<file path="src/rtl/shader_pkg.sv">
// Shared definitions for the shader instruction sequencer and its executor:
// sequencer states, instruction width and the opcode field layout.
package shader_pkg;

    localparam int INSTR_W = 8;
    localparam logic [INSTR_W-1:0] NOP_INSTR = 8'h00;

    typedef enum logic [1:0] {
        IDLE = 2'd0,
        RUN  = 2'd1,
        LOAD = 2'd2
    } seq_state_t;

    // Instruction layout: [7:6] major opcode; LDI carries a 6-bit immediate,
    // the ALU group splits the rest into function [5:3] and register [2:0].
    localparam int OPC_HI = 7;
    localparam int OPC_LO = 6;
    localparam int FN_HI  = 5;
    localparam int FN_LO  = 3;
    localparam int REG_HI = 2;
    localparam int REG_LO = 0;
    localparam int IMM_W  = 6;

    localparam logic [1:0] OPC_ALU    = 2'b00;
    localparam logic [1:0] OPC_LDI    = 2'b11;
    localparam logic [2:0] FN_SETRGB  = 3'b000;
    localparam logic [2:0] FN_CLEAR   = 3'b111;

    function automatic logic is_ldi(input logic [INSTR_W-1:0] instr);
        return instr[OPC_HI:OPC_LO] == OPC_LDI;
    endfunction

endpackage

</file>
<file path="src/rtl/shader_prog_mem.sv">
// Shader program storage: register array with one write port and one
// combinational read port; reset restores an all-NOP program.
module shader_prog_mem
    import shader_pkg::*;
#(
    parameter int NUM_INSTR = 16,
    parameter int PTR_W     = $clog2(NUM_INSTR)
) (
    input  logic               clk_i,
    input  logic               rst_ni,
    input  logic               i_we,
    input  logic [PTR_W-1:0]   i_waddr,
    input  logic [INSTR_W-1:0] i_wdata,
    input  logic [PTR_W-1:0]   i_raddr,
    output logic [INSTR_W-1:0] o_rdata
);

    logic [INSTR_W-1:0] r_mem [NUM_INSTR];

    always_ff @(posedge clk_i or negedge rst_ni) begin
        if (!rst_ni) begin
            for (int i = 0; i < NUM_INSTR; i++) begin
                r_mem[i] <= NOP_INSTR;
            end
        end else if (i_we) begin
            r_mem[i_waddr] <= i_wdata;
        end
    end

    assign o_rdata = r_mem[i_raddr];

endmodule

</file>
<file path="src/rtl/shader_sequencer.sv">
// Streams the stored shader program to the executor once per pixel and
// accepts byte-wide program reloads from the host between pixels.
module shader_sequencer
    import shader_pkg::*;
#(
    parameter int NUM_INSTR = 16,
    parameter int PTR_W     = $clog2(NUM_INSTR)
) (
    input  logic               clk_i,
    input  logic               rst_ni,
    input  logic               pixel_start_i,
    input  logic               load_start_i,
    input  logic               wr_valid_i,
    input  logic [INSTR_W-1:0] wr_data_i,
    output logic               wr_ready_o,
    output logic [INSTR_W-1:0] instr_o,
    output logic               execute_o,
    output logic               done_o,
    output logic               load_done_o,
    output logic               busy_o,
    output logic               overrun_o
);

    localparam logic [PTR_W-1:0] LAST_PTR = PTR_W'(NUM_INSTR - 1);

    seq_state_t         r_state;
    seq_state_t         w_state_nxt;
    logic [PTR_W-1:0]   r_rptr;
    logic [PTR_W-1:0]   w_rptr_nxt;
    logic [PTR_W-1:0]   r_wptr;
    logic [PTR_W-1:0]   w_wptr_nxt;
    logic               r_load_pending;
    logic               w_load_pending_nxt;
    logic               r_overrun;
    logic               w_overrun_nxt;

    logic               w_mem_we;
    logic [INSTR_W-1:0] w_rdata;
    logic               w_execute;
    logic [INSTR_W-1:0] w_instr;
    logic               w_done;
    logic               w_wr_ready;
    logic               w_load_done;

    shader_prog_mem #(
        .NUM_INSTR (NUM_INSTR),
        .PTR_W     (PTR_W)
    ) u_prog_mem (
        .clk_i   (clk_i),
        .rst_ni  (rst_ni),
        .i_we    (w_mem_we),
        .i_waddr (r_wptr),
        .i_wdata (wr_data_i),
        .i_raddr (r_rptr),
        .o_rdata (w_rdata)
    );

    always_ff @(posedge clk_i or negedge rst_ni) begin
        if (!rst_ni) begin
            r_state        <= IDLE;
            r_rptr         <= '0;
            r_wptr         <= '0;
            r_load_pending <= 1'b0;
            r_overrun      <= 1'b0;
        end else begin
            r_state        <= w_state_nxt;
            r_rptr         <= w_rptr_nxt;
            r_wptr         <= w_wptr_nxt;
            r_load_pending <= w_load_pending_nxt;
            r_overrun      <= w_overrun_nxt;
        end
    end

    always_comb begin
        w_state_nxt        = r_state;
        w_rptr_nxt         = r_rptr;
        w_wptr_nxt         = r_wptr;
        w_load_pending_nxt = r_load_pending;
        // Any pixel request outside IDLE (including the done cycle) is dropped.
        w_overrun_nxt      = r_overrun | (pixel_start_i && (r_state != IDLE));

        unique case (r_state)
            IDLE: begin
                if (pixel_start_i) begin
                    w_state_nxt = RUN;
                    w_rptr_nxt  = '0;
                    if (load_start_i) begin
                        w_load_pending_nxt = 1'b1;
                    end
                end else if (load_start_i || r_load_pending) begin
                    w_state_nxt        = LOAD;
                    w_wptr_nxt         = '0;
                    w_load_pending_nxt = 1'b0;
                end
            end
            RUN: begin
                w_rptr_nxt         = r_rptr + PTR_W'(1);
                w_load_pending_nxt = r_load_pending | load_start_i;
                if (r_rptr == LAST_PTR) begin
                    // A reload queued during the run starts straight after it.
                    if (r_load_pending) begin
                        w_state_nxt        = LOAD;
                        w_wptr_nxt         = '0;
                        w_load_pending_nxt = 1'b0;
                    end else begin
                        w_state_nxt = IDLE;
                    end
                end
            end
            LOAD: begin
                if (wr_valid_i) begin
                    w_wptr_nxt = r_wptr + PTR_W'(1);
                    if (r_wptr == LAST_PTR) begin
                        w_state_nxt = IDLE;
                    end
                end
            end
            default: begin
                w_state_nxt = IDLE;
            end
        endcase
    end

    always_comb begin
        w_execute   = 1'b0;
        w_instr     = NOP_INSTR;
        w_done      = 1'b0;
        w_wr_ready  = 1'b0;
        w_load_done = 1'b0;
        w_mem_we    = 1'b0;

        unique case (r_state)
            RUN: begin
                w_execute = 1'b1;
                w_instr   = w_rdata;
                w_done    = (r_rptr == LAST_PTR);
            end
            LOAD: begin
                w_wr_ready  = 1'b1;
                w_mem_we    = wr_valid_i;
                w_load_done = wr_valid_i && (r_wptr == LAST_PTR);
            end
            default: begin
            end
        endcase
    end

    assign execute_o   = w_execute;
    assign instr_o     = w_instr;
    assign done_o      = w_done;
    assign wr_ready_o  = w_wr_ready;
    assign load_done_o = w_load_done;
    assign busy_o      = (r_state != IDLE);
    assign overrun_o   = r_overrun;

endmodule

</file>
<file path="config.mk">
export PLATFORM = asap7
export DESIGN_NAME = shader_sequencer
export DESIGN_NICKNAME = d
export VERILOG_FILES = /design/src/rtl/shader_pkg.sv /design/src/rtl/shader_prog_mem.sv /design/src/rtl/shader_sequencer.sv
export SDC_FILE = /design/constraint.sdc
export NUM_CORES = 1
export LEC_CHECK = 0
export BUFFER_PORTS_ARGS = -buffer_cell BUFx2_ASAP7_75t_R
export CORE_ASPECT_RATIO = 1.4
export CORE_MARGIN = 3
export CORE_UTILIZATION = 65
export CORNER = TC
export CTS_CLUSTER_DIAMETER = 40
export DETAILED_ROUTE_END_ITERATION = 10
export PLACE_DENSITY_LB_ADDON = 0.1
export SYNTH_ARGS = -nofsm -noshare
export SYNTH_HDL_FRONTEND = slang
export SYNTH_HIERARCHICAL = 1
export SYNTH_MINIMUM_KEEP_SIZE = 0
export SYNTH_SLANG_ARGS = --single-unit
</file>
<file path="constraint.sdc">
# times in ps, capacitances in fF
create_clock -name clk_i -period 950 [get_ports clk_i]
set_clock_uncertainty 5 [all_clocks]
set_input_delay 47.5 -clock clk_i [delete_from_list [all_inputs] [get_ports clk_i]]
set_output_delay 47.5 -clock clk_i [all_outputs]
set_load 0.5 [all_outputs]
</file>
<file path="asap7_excerpts/config.mk">
# Excerpt of asap7/config.mk
# A value set with ?= is a default, which the design's own settings replace.
export DONT_USE_CELLS          = *x1p*_ASAP7* *xp*_ASAP7*
export DONT_USE_CELLS          += SDF* ICG*
export PLACE_DENSITY ?= 0.60
export MIN_ROUTING_LAYER       ?= M2
export MIN_CLK_ROUTING_LAYER   ?= M4
export MAX_ROUTING_LAYER       ?= M7
</file>
<file path="asap7_excerpts/tech.lef">
# Excerpt of asap7/lef/asap7_tech_1x_201209.lef
LAYER M2
  TYPE ROUTING ;
  DIRECTION HORIZONTAL ;
  WIDTH 0.018 ;
  PITCH 0.045 0.036 ;
END M2
LAYER M3
  TYPE ROUTING ;
  DIRECTION VERTICAL ;
  PITCH 0.036 ;
  WIDTH 0.018 ;
END M3
LAYER M4
  TYPE ROUTING ;
  DIRECTION HORIZONTAL ;
  PITCH 0.048 ;
  WIDTH 0.024 ;
END M4
LAYER M5
  TYPE ROUTING ;
  DIRECTION VERTICAL ;
  PITCH 0.048 ;
  WIDTH 0.024 ;
END M5
LAYER M6
  TYPE ROUTING ;
  DIRECTION HORIZONTAL ;
  PITCH 0.064 ;
  WIDTH 0.032 ;
END M6
LAYER M7
  TYPE ROUTING ;
  DIRECTION VERTICAL ;
  PITCH 0.064 ;
  WIDTH 0.032 ;
  TYPE ROUTING ;
  DIRECTION VERTICAL ;
END M7
# Excerpt of asap7/lef/asap7sc7p5t_28_R_1x_220121a.lef
SITE asap7sc7p5t
  CLASS CORE ;
  SIZE 0.054 BY 0.270 ;
END asap7sc7p5t
</file>
<file path="asap7_excerpts/setRC.tcl">
# Excerpt of asap7/setRC.tcl
# Resistance in kohm and capacitance in fF, per um of wire. Final timing uses extracted values instead.
set_layer_rc -layer M2 -resistance 4.62311E-02 -capacitance 1.84542E-01
set_layer_rc -layer M3 -resistance 3.63251E-02 -capacitance 1.53955E-01
set_layer_rc -layer M4 -resistance 2.03083E-02 -capacitance 1.89434E-01
set_layer_rc -layer M5 -resistance 1.93005E-02 -capacitance 1.71593E-01
set_layer_rc -layer M6 -resistance 1.18619E-02 -capacitance 1.76146E-01
set_layer_rc -layer M7 -resistance 1.25311E-02 -capacitance 1.47030E-01
set_wire_rc -signal -resistance 3.23151E-02 -capacitance 1.73323E-01
set_wire_rc -clock -resistance 5.13971E-02 -capacitance 1.44549E-01
</file>
<file path="asap7_excerpts/cells.lib">
/* Parts of the Liberty data used for synthesis and timing (excerpt, values as in the source). It
   holds, for a selection of cell families, the type with the most total area after synthesis (run
   1). It also covers part of the worst setup path after synthesis (run 1). Some of that path's arcs
   have their delay table, in full. Units and nominal conditions, the same in each file, are given
   once. Everything else is left out. */
/* asap7/lib/NLDM/asap7sc7p5t_INVBUF_RVT_TT_nldm_220122.lib.gz */
library (asap7sc7p5t_INVBUF_RVT_TT_nldm_211120) {
  delay_model : table_lookup;
  capacitive_load_unit (1,ff);
  leakage_power_unit : "1pW";
  time_unit : "1ps";
  voltage_unit : "1V";
  input_threshold_pct_fall : 50;
  input_threshold_pct_rise : 50;
  nom_temperature : 25;
  nom_voltage : 0.7;
  output_threshold_pct_fall : 50;
  output_threshold_pct_rise : 50;
  slew_lower_threshold_pct_fall : 10;
  slew_lower_threshold_pct_rise : 10;
  slew_upper_threshold_pct_fall : 90;
  slew_upper_threshold_pct_rise : 90;
  operating_conditions (PVT_0P7V_25C) {
    process : 1;
    temperature : 25;
    voltage : 0.7;
  }
  lu_table_template (delay_template_7x7_x1) {
    variable_1 : input_net_transition;
    variable_2 : total_output_net_capacitance;
  }
  cell (BUFx6f_ASAP7_75t_R) {
    area : 0.1458;
    leakage_power () {
      value : 409.272;
    }
    pin (Y) {
      direction : output;
      function : "A";
      timing () {
        related_pin : "A";
        timing_sense : positive_unate;
        timing_type : combinational;
        cell_fall (delay_template_7x7_x1) {
          index_1 ("5, 10, 20, 40, 80, 160, 320");
          index_2 ("2.88, 5.76, 11.52, 23.04, 46.08, 92.16, 184.32");
          values ( \
            "15.8558, 18.1043, 21.8641, 28.5753, 41.4033, 66.7055, 117.228", \
            "17.6858, 19.9362, 23.7036, 30.4251, 43.2495, 68.5685, 119.083", \
            "21.2604, 23.4789, 27.2467, 33.9522, 46.7578, 72.028, 122.543", \
            "27.2737, 29.6023, 33.501, 40.2615, 53.0502, 78.4474, 128.971", \
            "35.5785, 38.1133, 42.1747, 49.1103, 61.9839, 87.2891, 137.748", \
            "46.8189, 49.6562, 54.0969, 61.3466, 74.2953, 99.6163, 150.213", \
            "62.2754, 65.5446, 70.569, 78.3292, 91.6669, 116.761, 167" \
          );
        }
      }
    }
    pin (A) {
      direction : input;
      capacitance : 1.20287;
      rise_capacitance : 1.20169;
      fall_capacitance : 1.20287;
    }
  }
  cell (INVx1_ASAP7_75t_R) {
    area : 0.04374;
    leakage_power () {
      value : 51.1588;
    }
    pin (Y) {
      direction : output;
      function : "!A";
    }
    pin (A) {
      direction : input;
      capacitance : 0.619928;
      rise_capacitance : 0.619928;
      fall_capacitance : 0.619647;
    }
  }
  cell (INVx2_ASAP7_75t_R) {
    area : 0.05832;
    pin (Y) {
      direction : output;
      function : "!A";
      timing () {
        related_pin : "A";
        timing_sense : negative_unate;
        timing_type : combinational;
        cell_fall (delay_template_7x7_x1) {
          index_1 ("5, 10, 20, 40, 80, 160, 320");
          index_2 ("1.44, 2.88, 5.76, 11.52, 23.04, 46.08, 92.16");
          values ( \
            "5.72438, 8.12161, 12.8499, 22.1735, 40.862, 78.2716, 153.012", \
            "7.30973, 9.83937, 14.5092, 23.8839, 42.5137, 79.938, 154.639", \
            "9.59509, 12.9774, 18.1067, 27.4291, 46.1422, 83.5147, 158.124", \
            "12.5998, 17.2747, 24.2315, 34.7631, 53.3924, 90.5851, 165.239", \
            "16.4394, 22.9061, 32.6405, 46.77, 67.9027, 104.956, 179.416", \
            "21.1929, 30.1373, 43.4081, 62.7872, 91.71, 134.283, 208.809", \
            "26.7563, 38.9331, 57.5861, 84.5454, 124.127, 182.486, 267.653" \
          );
        }
      }
    }
    pin (A) {
      direction : input;
      capacitance : 1.19281;
      rise_capacitance : 1.19281;
      fall_capacitance : 1.19161;
    }
  }
}
/* asap7/lib/NLDM/asap7sc7p5t_OA_RVT_TT_nldm_211120.lib.gz */
library (asap7sc7p5t_OA_RVT_TT_nldm_211120) {
  cell (OA21x2_ASAP7_75t_R) {
    area : 0.10206;
    leakage_power () {
      value : 177.822;
    }
    pin (Y) {
      direction : output;
      function : "(A1 * B) + (A2 * B)";
    }
    pin (A1) {
      direction : input;
      capacitance : 0.554684;
      rise_capacitance : 0.547145;
      fall_capacitance : 0.554684;
    }
    pin (A2) {
      direction : input;
      capacitance : 0.584891;
      rise_capacitance : 0.583924;
      fall_capacitance : 0.584891;
    }
    pin (B) {
      direction : input;
      capacitance : 0.572654;
      rise_capacitance : 0.572654;
      fall_capacitance : 0.565111;
    }
  }
}
/* asap7/lib/NLDM/asap7sc7p5t_SEQ_RVT_TT_nldm_220123.lib */
library (asap7sc7p5t_SEQ_RVT_TT_nldm_220123) {
  cell (DFFASRHQNx1_ASAP7_75t_R) {
    area : 0.37908;
    leakage_power () {
      value : 288.555;
    }
    pin (QN) {
      direction : output;
      function : "IQN";
    }
    pin (CLK) {
      direction : input;
      capacitance : 0.462899;
      rise_capacitance : 0.462899;
      fall_capacitance : 0.461096;
    }
    pin (D) {
      direction : input;
      capacitance : 0.561679;
      rise_capacitance : 0.561679;
      fall_capacitance : 0.558755;
    }
    pin (RESETN) {
      direction : input;
      capacitance : 0.73979;
      rise_capacitance : 0.73979;
      fall_capacitance : 0.737324;
    }
    pin (SETN) {
      direction : input;
      capacitance : 1.07945;
      rise_capacitance : 1.07724;
      fall_capacitance : 1.07945;
    }
    ff (IQN,IQNN) {
      clear : "!SETN";
      clocked_on : "CLK";
      next_state : "!D";
      preset : "!RESETN";
    }
  }
}
/* asap7/lib/NLDM/asap7sc7p5t_SIMPLE_RVT_TT_nldm_211120.lib.gz */
library (asap7sc7p5t_SIMPLE_RVT_TT_nldm_211120) {
  cell (NAND2x1_ASAP7_75t_R) {
    area : 0.08748;
    leakage_power () {
      value : 91.2355;
    }
    pin (Y) {
      direction : output;
      function : "(!A) + (!B)";
    }
    pin (A) {
      direction : input;
      capacitance : 0.990183;
      rise_capacitance : 0.990183;
      fall_capacitance : 0.953971;
    }
    pin (B) {
      direction : input;
      capacitance : 0.990331;
      rise_capacitance : 0.988843;
      fall_capacitance : 0.990331;
    }
  }
}
</file>
The excerpt's cells in the synthesized netlist (run 1)
{"lib_cell": "DFFASRHQNx1", "n": 140, "total_area_um2": 53.071}
{"lib_cell": "NAND2x1", "n": 166, "total_area_um2": 14.522}
{"lib_cell": "OA21x2", "n": 101, "total_area_um2": 10.308}
{"lib_cell": "BUFx6f", "n": 30, "total_area_um2": 4.374}
{"lib_cell": "INVx1", "n": 78, "total_area_um2": 3.412}
{"lib_cell": "INVx2", "n": 5, "total_area_um2": 0.292}
{"lib_cell": "other types (29)", "n": 265, "total_area_um2": 28.431}
{"lib_cell": "all cells", "n": 785, "total_area_um2": 114.409}

Worst setup path after synthesis (run 1), arc by arc
No wires, ideal clock.
{"block": "synth_launch", "kind": "reg-to-reg", "launch_clk_at_ps": 0.0}
{"lib_cell": "DFFASRHQNx1", "pins": "CLK to QN", "edge_in_out": "rise to fall", "in_slew_ps": 0.0, "fanout": 5, "load_cap_fF": 5.96, "arc_delay_ps": 79.7}
{"lib_cell": "INVx5", "pins": "A to Y", "edge_in_out": "fall to rise", "in_slew_ps": 57.7, "fanout": 10, "load_cap_fF": 7.39, "arc_delay_ps": 23.6}
{"lib_cell": "AND3x1", "pins": "A to Y", "edge_in_out": "rise to rise", "in_slew_ps": 27.3, "fanout": 5, "load_cap_fF": 3.76, "arc_delay_ps": 41.7}
{"lib_cell": "INVx2", "pins": "A to Y", "edge_in_out": "rise to fall", "in_slew_ps": 38.8, "fanout": 8, "load_cap_fF": 3.92, "arc_delay_ps": 19.5}
{"lib_cell": "OR5x1", "pins": "D to Y", "edge_in_out": "fall to fall", "in_slew_ps": 21.7, "fanout": 1, "load_cap_fF": 0.63, "arc_delay_ps": 47.6}
{"lib_cell": "BUFx3", "pins": "A to Y", "edge_in_out": "fall to fall", "in_slew_ps": 15.5, "fanout": 7, "load_cap_fF": 7.14, "arc_delay_ps": 27.9}
{"lib_cell": "BUFx6f", "pins": "A to Y", "edge_in_out": "fall to fall", "in_slew_ps": 20.5, "fanout": 10, "load_cap_fF": 6.66, "arc_delay_ps": 24.2}
{"lib_cell": "NAND2x1", "pins": "B to Y", "edge_in_out": "fall to rise", "in_slew_ps": 12.4, "fanout": 1, "load_cap_fF": 0.57, "arc_delay_ps": 10.3}
{"lib_cell": "OA21x2", "pins": "B to Y", "edge_in_out": "rise to rise", "in_slew_ps": 16.9, "fanout": 1, "load_cap_fF": 0.56, "arc_delay_ps": 22.3}
{"block": "synth_capture", "arrival_time_ps": 296.7, "required_ps": 926.2, "path_slack_ps": 629.4}

==> flow_metrics.py, run 1 <==
metrics = {
    "outcome": {
        "status": "finished clean",
    },
    "drt": {
        "wl_per_cell_um": 2.218,
        "drtIter0Drc": 269,
        "drt.antenna.violating_nets": 0,
        "via_count": 7706,
        "avgViaCountPerCell": 7.474,
        "highest_layer": "M5",
        "wl_m3_um": 1220,
        "routed-wl-m4_um": 240,
        "first_pass_iters": 4,
        "totalWireLength_um": 2287,
        "route.detailed.drc": 0,
        "wl_m2_um": 791,
    },
    "synthesis": {
        "async_reset_ff_share_pct": 100.0,
        "avgSynthCellArea_um2": 0.1457,
        "ys_warn_count": 33,
        "synth_area_um2": 114.4,
        "yosysSeqAreaShare_pct": 46.39,
        "netlist_instances": 785,
        "ys.flop_type": "DFFASRHQNx1",
        "post_synth_num_cell_types": 35,
        "synth_most_common_cell": "NAND2x1",
        "yosysTopAreaCell": "DFFASRHQNx1",
        "yosys-top-cells-count": "166 x NAND2x1, 140 x DFFASRHQNx1, 101 x OA21x2, 78 x INVx1, 66 x OA211x2",
        "synth.top_cell.area_share_pct": 46.39,
        "synth-seq-cells": 140,
        "yosys-top-cells-area": "DFFASRHQNx1 46%, NAND2x1 13%, OA21x2 9.0%",
    },
    "worst_setup_path": {
        "worst_path_most_repeated_cell": "INVx1",
        "startpoint_type": "flip-flop",
        "cp_slowest_cell": "INVx1",
        "worst-path-buf-inv": 3,
        "critPathTopFamily": "buffers and inverters",
        "endpoint_kind": "output port",
        "critPathKind": "flip-flop to output port",
        "critical_path_peak_fanout": 34,
        "crit_chain": "INVx1 -> INVx1 -> OA211x2 -> OA33x2 -> AND2x2 -> AND3x1 -> BUFx2",
        "critical_path.startpoint": "r_rptr[0]",
        "slowest_delay_ps": 130,
        "cp.required_ps": 898,
        "r2r-start": "r_state[1]",
        "arrival_ps": 598,
    },
    "place": {
        "port_buffers": 26,
        "dpl.hpwl_um": 1541,
        "gp_congestion": 0.5797,
    },
    "finish": {
        "syn_to_final_growth_pct": 7.290,
        "utilization_pct": 71.35,
        "antennaDiodeCount": 0,
        "layout-drive-gt1-share_pct": 31.08,
        "fillCellCount": 868,
        "nNetsFinal": 917,
    },
    "cts": {
        "clk_pin_slew_worst_paths_ps": 16,
        "cts_root_buffer": "BUFx4",
        "clk_latency_ps": 84,
        "cts-buffers-inserted": 17,
        "cts_htree_levels": 4,
        "clock_sinks": 140,
        "cts.path.max_buffers": 2,
        "cts_tree": "built",
    },
    "die": {
        "initial_core_util_pct": 66.51,
        "die_h_um": 21.70,
        "io_pins": 27,
        "num_rows": 57,
        "core_um2": 172.0,
        "die-area_um2": 373.4,
        "die_w_um": 17.21,
    },
    "flow_run": {
        "drv_cap": 0,
    },
    "timing": {
        "min_period_ps": 650.2,
        "setup_tns_ps": 0,
        "tightest_slew_ps": 258.7,
        "period_share_pct": 68.44,
        "fmax_mhz": 1538,
        "final_hold_viol_count": 0,
        "finalSetupViolations": 0,
        "rsz0062_at_grt": "false",
        "slew_headroom_pct": 19.17,
        "maxSlewViolCount": 0,
    },
    "grt": {
        "grt_max_degree": 82,
        "grt_usage_pct": 7.231,
        "overflow": 0,
        "grt_pass1_vias": 6579,
        "grt_first_pass_wirelength_um": 3555,
    },
    "pwr": {
        "leakage_uw": 0.09234,
        "irDropWorstVdd_uv": 4551,
        "powerDensity_nw_per_um2": 6105,
    },
    "min_path": {
        "hp-start": "pixel_start_i",
        "min_path_type": "input pin to flip-flop",
    },
}
-- final timing paths --
kind                                         endpoint  slack (ps)  cells after the start
worst max-delay path                       instr_o[6]         300                      7
worst min-delay path                        overrun_o           6                      3
worst max register to register  u_prog_mem/r_mem[118]         526                      6
worst min register to register              r_rptr[3]          61                      1
max in group asynchronous        u_prog_mem/r_mem[17]         759                      4
min in group asynchronous        u_prog_mem/r_mem[53]           7                      3
-- timing repair --
action,in CTS,in global routing
setup buffers,0,0
hold endpoints to repair,21,2
hold buffers,3,1
resized for setup,0,0
-- layer usage --
| layer | vias to the layer above | track usage (%) |
|---|---|---|
| M1 | 2729 | - |
| M2 | 4366 | 16.60 |
| M3 | 570 | 15.32 |
| M4 | 41 | 1.477 |
| M5 | 0 | 1.523 |
| M6 | 0 | 0 |
| M7 | - | 0 |
-- tightest hold or removal path: stages --
cell	delay, ps
BUFx2	15
BUFx2	21
AO21x1	23
-- kinds of logic (layout without fill, tap and decap cells) --
kind of cell / after synthesis / count (layout) / share of synthesized area, %
AO/OA/AOI/OAI: 234 / 234 / 22.53
AND/OR/NAND/NOR: 255 / 255 / 19.97
buffers and inverters: 154 / 148 / 11.04
flip-flops: 140 / 140 / 46.39
other: 2 / 140 / 0.07646
-- flip-flops by register name, indices dropped and copies added (netlist names) --
name and flops:
r_wptr 4, r_load_pending 1, r_state 2, overrun_o 1, r_rptr 4, u_prog_mem/r_mem 128
-- through the flow --
step / power, µW / hold WS [ps] / setup WS, ps / area, µm² / cells
3_3_place_gp: 575.4 / 58.79 / 403.3 / 117.1 / 995
2_1_floorplan: 555.5 / 21.34 / 629.4 / 120.4 / 923
5_1_grt: 770.7 / 2.957 / 274.8 / 122.7 / 1031
4_1_cts: 748.4 / 3.964 / 297.6 / 122.7 / 1030
6_report: 749.3 / 6.127 / 299.8 / 122.7 / 1031
3_5_place_dp: 579.6 / 59.48 / 388.5 / 117.1 / 995
-- report_power, final --
group / switching [µW] / total [µW] / internal (µW)
Combinational: 142 / 299 / 157
Sequential: 45.0 / 281 / 236
Clock: 73.4 / 170 / 96.8
Total: 260 / 749 / 489
-- cell type report --
class	count	area [µm²]	share of cell area, %
Clock inverter	10	1.152	0.9384
Tie cell	140	6.124	4.989
Timing Repair Buffer	32	2.391	1.948
Multi-Input combinational cell	489	48.62	39.61
Sequential cell	140	53.07	43.24
Tap cell	114	3.324	2.708
Clock buffer	22	4.228	3.445
Inverter	84	3.835	3.124
-- cells in the final DEF, fill, tap and decap left out, drive strengths merged, types with 2 or more instances in the layout --
master and count:
OR2 3, AND3 16, OA211 66, NAND2 167
OR5 6, OR4 9, INV 93, AND5 2
AND2 11, BUF 54, OAI22 2, NOR2 36
TIEHI 140, OA31 3, OR3 4, DFFASRHQN 140
OA21 101, OA33 16, AO21 40, OAI21 3
Power figures use the tool's default switching activity.
==> inputs of run 2 (changes only) <==
--- a/config.mk
+++ b/config.mk
@@ -5,10 +5,11 @@
 export SDC_FILE = /design/constraint.sdc
 export NUM_CORES = 1
 export LEC_CHECK = 0
+export ABC_AREA = 1
 export BUFFER_PORTS_ARGS = -buffer_cell BUFx2_ASAP7_75t_R
 export CORE_ASPECT_RATIO = 1.4
 export CORE_MARGIN = 3
-export CORE_UTILIZATION = 65
+export CORE_UTILIZATION = 63
 export CORNER = TC
 export CTS_CLUSTER_DIAMETER = 40
 export DETAILED_ROUTE_END_ITERATION = 10
==> constraint.sdc (replaced) <==
# times in ps, capacitances in fF
create_clock -name clk_i -period 625 [get_ports clk_i]
set_clock_uncertainty 5 [all_clocks]
set_input_delay 31.25 -clock clk_i [delete_from_list [all_inputs] [get_ports clk_i]]
set_output_delay 31.25 -clock clk_i [all_outputs]
set_load 0.5 [all_outputs]
==> flow_metrics.py, run 2 <==
metrics = {
    "die": {
        "initial_core_util_pct": 64.89,
        "die_h_um": 22.37,
        "core_um2": 185.8,
        "num_rows": 59,
        "die_w_um": 17.69,
        "die-area_um2": 395.8,
        "io_pins": 27,
    },
    "synthesis": {
        "ys.flop_type": "DFFASRHQNx1",
        "yosysTopAreaCell": "DFFASRHQNx1",
        "avgSynthCellArea_um2": 0.1465,
        "post_synth_num_cell_types": 30,
        "async_reset_ff_share_pct": 100.0,
        "yosysSeqAreaShare_pct": 44.01,
        "synth.top_cell.area_share_pct": 44.01,
        "synth_area_um2": 120.6,
        "ys_warn_count": 33,
        "netlist_instances": 823,
        "synth_most_common_cell": "NAND2x1",
        "synth-seq-cells": 140,
        "yosys-top-cells-area": "DFFASRHQNx1 44%, NAND2x1 14%, OA21x2 9.7%",
        "yosys-top-cells-count": "193 x NAND2x1, 140 x DFFASRHQNx1, 115 x OA21x2, 100 x AOI21x1, 44 x NOR2x1",
    },
    "grt": {
        "grt_usage_pct": 7.726,
        "grt_pass1_vias": 7330,
        "overflow": 0,
        "grt_max_degree": 93,
        "grt_first_pass_wirelength_um": 3978,
    },
    "pwr": {
        "p_total_uw": 1316,
        "leakage_uw": 0.09780,
        "irDropWorstVdd_uv": 2891,
        "powerDensity_nw_per_um2": 9910,
    },
    "cts": {
        "clk_pin_slew_worst_paths_ps": 16,
        "cts_tree": "built",
        "cts_setup_buffers": 0,
        "cts.path.max_buffers": 2,
        "cts_htree_levels": 4,
        "clk_latency_ps": 85,
        "cts_root_buffer": "BUFx4",
        "clock_sinks": 140,
        "cts-buffers-inserted": 17,
    },
    "worst_setup_path": {
        "crit_chain": "INVx1 -> INVx1 -> AOI21x1 -> NAND2x1 -> NAND2x1 -> AND3x1 -> BUFx2",
        "r2r-start": "r_state[1]",
        "cp.required_ps": 589,
        "startpoint_type": "flip-flop",
        "endpoint_kind": "output port",
        "slowest_delay_ps": 89,
        "cp_slowest_cell": "INVx1",
        "arrival_ps": 433,
        "critPathKind": "flip-flop to output port",
        "r2r_cells": 6,
        "reg2reg_setup_slack_ps": 216,
        "critPathTopFamily": "buffers and inverters",
        "worst-path-buf-inv": 3,
        "crit_cells": 7,
        "r2r-end": "u_prog_mem/r_mem[118]",
        "critical_path_peak_fanout": 11,
    },
    "drt": {
        "drt.antenna.violating_nets": 0,
        "wl_m2_um": 845,
        "first_pass_iters": 4,
        "totalWireLength_um": 2552,
        "wl_m3_um": 1406,
        "drtIter0Drc": 133,
        "avgViaCountPerCell": 7.334,
        "wl_per_cell_um": 2.310,
        "via_count": 8104,
        "route.detailed.drc": 0,
        "routed-wl-m4_um": 235,
    },
    "timing": {
        "tightest_slew_ps": 314.7,
        "maxSlewViolCount": 0,
        "setup_tns_ps": 0,
        "fmax_mhz": 2132,
        "min_period_ps": 468.9,
        "rsz0062_at_grt": "false",
        "final_hold_viol_count": 0,
        "slew_headroom_pct": 1.655,
        "finalSetupViolations": 0,
        "period_share_pct": 75.03,
        "whs_ps": 0.3687,
    },
    "finish": {
        "largest_register_ffs": 128,
        "reg_top3": "u_prog_mem/r_mem: 128 flops, r_rptr: 4 flops, r_wptr: 4 flops",
        "top_register": "u_prog_mem/r_mem",
        "layout-drive-gt1-share_pct": 25.23,
        "nNetsFinal": 987,
        "syn_to_final_growth_pct": 10.11,
        "antennaDiodeCount": 0,
        "mostFrequentLayoutCells": "193 x NAND2x1, 140 x DFFASRHQNx1, 140 x TIEHIx1",
        "final_common_cell": "NAND2x1",
    },
    "place": {
        "gp_congestion": 0.5565,
        "port_buffers": 26,
        "dpl.hpwl_um": 1690,
    },
    "min_path": {
        "min_path_type": "input pin to asynchronous set/reset pin",
    },
    "flow_run": {
        "drv_cap": 0,
    },
    "outcome": {
        "status": "finished clean",
    },
}
[run 2: cell count changes after synthesis, moves of 9 or more]
cell,before,now
NAND2x1,166,193
AOI21x1,1,100
OA211x2,66,0
INVx1,78,32
BUFx2,23,14
BUFx6f,30,19
OA21x2,101,115
OA33x2,16,0
OAI21x1,3,42
NAND2x2,1,19
[run 2: logic make-up (layout without fill, tap and decap cells)]
| kind of cell | count (synthesis) | count (layout) | synth area share [%] |
|---|---|---|---|
| and+or+nand+nor | 293 | 293 | 22.93 |
| AOI/OAI and AO/OA | 292 | 292 | 26.15 |
| DFF | 140 | 140 | 44.01 |
| buffers and inverters | 93 | 119 | 6.433 |
| xor gates and xnor gates | 3 | 3 | 0.3990 |
| other | 2 | 140 | 0.07255 |
[run 2: final cells by class]
class                      instances  area, µm²
clock buffer                      20      3.791
clock inverter                    12      1.094
fill                             984      53.04
inverter                          42      2.085
multi-input combinational        588      59.66
sequential                       140      53.07
tap                              118      3.441
tie                              140      6.124
timing repair buffer              45      3.499
[run 2: how the worst max path moves through the flow]
| stage | start | to |
|---|---|---|
| final | r_rptr[3] | instr_o[1] |
| after global routing | r_rptr[0] | instr_o[4] |
| after CTS | r_rptr[3] | instr_o[1] |
| after detailed placement | r_state[1] | u_prog_mem/r_mem[25] |
| after global placement | r_state[1] | u_prog_mem/r_mem[25] |
| after floorplan | r_state[1] | u_prog_mem/r_mem[101] |
[run 2: worst reg2reg max path: cells and delay by family (launching register included)]
kind                   cells  stage delay, ps
AND/OR/NAND/NOR            4             169
flip-flops                 1             127
buffers and inverters      1              44
AO/OA/AOI/OAI              1              44
[run 2: per-layer routing]
metal	share of wire, %	GRT usage (%)	vias up
M7	0	0	-
M5	2.5	1.986	0
M2	33	16.06	4657
M1	-	-	2862
M4	9.2	1.866	58
M3	55	17.30	527
M6	0	0	0
[run 2: report_power, final]
part | internal, µW | switching [µW] | total (µW)
Combinational | 255 | 348 | 603
Clock | 134 | 113 | 247
Sequential | 386 | 80.2 | 466
Total | 774 | 542 | 1320
[run 2: what timing repair did]
action | 4_1_cts | 5_1_grt
hold endpoints to repair | 203 | 6
endpoints found under the setup margin | 0 | 0
hold buffers | 13 | 1
gates resized for setup | 0 | 0
[run 2: per-stage QoR]
stage	utilization, %	cell area, µm²	cells	setup slack, ps
6_report	71.45	132.8	1105	156.1
5_1_grt	71.45	132.8	1105	141.6
4_1_cts	71.41	132.7	1104	156.9
3_5_place_dp	68.28	126.9	1059	227.0
3_3_place_gp	68.28	126.9	1059	231.8
2_1_floorplan	-	126.6	961	318.1
==> inputs of run 3 (changes only) <==
==> constraint.sdc (replaced) <==
# times in ps, capacitances in fF
create_clock -name clk_i -period 470 [get_ports clk_i]
set_clock_uncertainty 5 [all_clocks]
set_input_delay 23.5 -clock clk_i [delete_from_list [all_inputs] [get_ports clk_i]]
set_output_delay 23.5 -clock clk_i [all_outputs]
set_load 0.5 [all_outputs]
==> flow_metrics.py, run 3 (same netlist as run 2, synthesis figures left out) <==
metrics = {
    "pwr": {
        "irDropWorstVdd_uv": 4804,
        "powerDensity_nw_per_um2": 13130,
        "leakage_uw": 0.09996,
    },
    "worst_setup_path": {
        "worst_path_most_repeated_cell": "NAND2x1",
        "cp.required_ps": 442,
        "startpoint_type": "flip-flop",
        "critical_path_peak_fanout": 59,
        "slowest_delay_ps": 88,
        "arrival_ps": 423,
        "endpoint_kind": "output port",
        "reg2reg_setup_slack_ps": 135,
        "crit_chain": "INVx2 -> BUFx4 -> NOR2x1 -> OAI21x1 -> AOI21x1 -> NAND2x1 -> NAND2x1 -> AND3x1 -> BUFx2",
        "critPathKind": "flip-flop to output port",
        "cp_slowest_cell": "BUFx4",
    },
    "timing": {
        "final_hold_viol_count": 0,
        "slew_headroom_pct": 43.12,
        "rsz0062_at_grt": "false",
        "setup_tns_ps": 0,
        "finalSetupViolations": 0,
        "tightest_slew_ps": 182.0,
        "period_share_pct": 96.15,
        "fmax_mhz": 2213,
        "maxSlewViolCount": 0,
        "min_period_ps": 451.9,
    },
    "place": {
        "dpl.hpwl_um": 1720,
        "port_buffers": 26,
        "gp_congestion": 0.5964,
        "dp_cells": 1063,
    },
    "drt": {
        "totalWireLength_um": 2625,
        "first_pass_iters": 4,
        "wl_per_cell_um": 2.340,
        "route.detailed.drc": 0,
        "via_count": 8166,
        "avgViaCountPerCell": 7.278,
        "drt.antenna.violating_nets": 0,
        "drtIter0Drc": 147,
    },
    "die": {
        "die-area_um2": 395.8,
        "die_w_um": 17.69,
        "io_pins": 27,
        "initial_core_util_pct": 64.89,
        "core_um2": 185.8,
        "num_rows": 59,
        "die_h_um": 22.37,
    },
    "finish": {
        "multi_input_area_um2": 59.66,
        "nNetsFinal": 1005,
        "reg_top3": "u_prog_mem/r_mem: 128 flops, r_rptr: 4 flops, r_wptr: 4 flops",
        "syn_to_final_growth_pct": 11.50,
        "antennaDiodeCount": 0,
        "top_register": "u_prog_mem/r_mem",
        "seqCellArea_um2": 53.07,
        "mostFrequentLayoutCells": "193 x NAND2x1, 140 x DFFASRHQNx1, 140 x TIEHIx1",
        "stdcell_count": 1122,
        "largest_register_ffs": 128,
        "fillCellCount": 975,
        "final_common_cell": "NAND2x1",
        "layout-drive-gt1-share_pct": 26.49,
    },
    "flow_run": {
        "drv_cap": 0,
    },
    "grt": {
        "grt_first_pass_wirelength_um": 4066,
        "grt_pass1_vias": 7364,
        "grt_usage_pct": 7.959,
        "overflow": 0,
        "grt_max_degree": 63,
    },
    "cts": {
        "cts_tree": "built",
        "cts_setup_buffers": 0,
        "cts_htree_levels": 4,
        "cts.path.max_buffers": 2,
        "clock_sinks": 140,
        "clk_latency_ps": 85,
        "cts-buffers-inserted": 17,
        "clk_pin_slew_worst_paths_ps": 16,
        "cts_root_buffer": "BUFx4",
    },
    "outcome": {
        "status": "finished clean",
    },
    "min_path": {
        "min_path_type": "input pin to flip-flop",
    },
}
## run 3: changes by cell type in the layout (fill, tap and decap cells not counted), sizes merged
cell  delta
BUF     +18
INV      -1
## run 3: cell type report
type                            count  share of cell area [%]
Clock buffer                       20                   2.917
Clock inverter                     11                  0.7808
Inverter                           42                   1.583
Multi-Input combinational cell    588                   44.38
Sequential cell                   140                   39.48
Tap cell                          118                   2.559
Tie cell                          140                   4.555
Timing Repair Buffer               63                   3.752
## run 3: through the flow
stage                     utilization (%)  hold WS [ps]  worst slack, ps  instance area [µm²]  total power [µW]
after floorplan                         -        -2.663            163.1                126.6              1330
after global placement              68.49         55.37            93.95                127.3              1414
after detailed placement            68.49         56.26            90.01                127.3              1425
after CTS                           72.21        0.1022            3.378                134.2              1764
after global routing                72.36        0.1500            1.289                134.4              1818
final                               72.36         3.408            18.10                134.4              1765
## run 3: worst paths after layout
path | to | cells after the start | from
min reg2reg | overrun_o | 2 | overrun_o
min | u_prog_mem/r_mem[15] | 3 | wr_data_i[7]
max reg2reg | u_prog_mem/r_mem[41] | 5 | r_state[0]
max in group asynchronous | u_prog_mem/r_mem[125] | 5 | rst_ni
min in group asynchronous | u_prog_mem/r_mem[93] | 5 | rst_ni
max | instr_o[6] | 9 | r_rptr[0]
## run 3: layer usage
layer,global-route usage [%],up-vias,wire length [µm]
M1,-,2897,-
M4,1.710,59,232
M6,0,0,0
M7,0,-,0
M2,16.64,4645,877
M3,17.81,565,1449
M5,2.145,0,65
## run 3: repair_timing
| action | 4_1_cts | 5_1_grt |
|---|---|---|
| endpoints found under the setup margin | 3 | 8 |
| hold endpoints to repair | 200 | 10 |
| hold buffers | 25 | 3 |
## run 3: worst max-delay path: cells and delay by family (launching register included)
family | cells | cell delay, ps
buffers and inverters | 3 | 124
AND/OR/NAND/NOR | 4 | 80
flip-flops | 1 | 73
AO/OA/AOI/OAI | 2 | 38
## run 3: report_power, final
part           internal [µW]  total, µW  switching, µW
Combinational            341        817            477
Sequential               512        612            100
Clock                    184        336            151
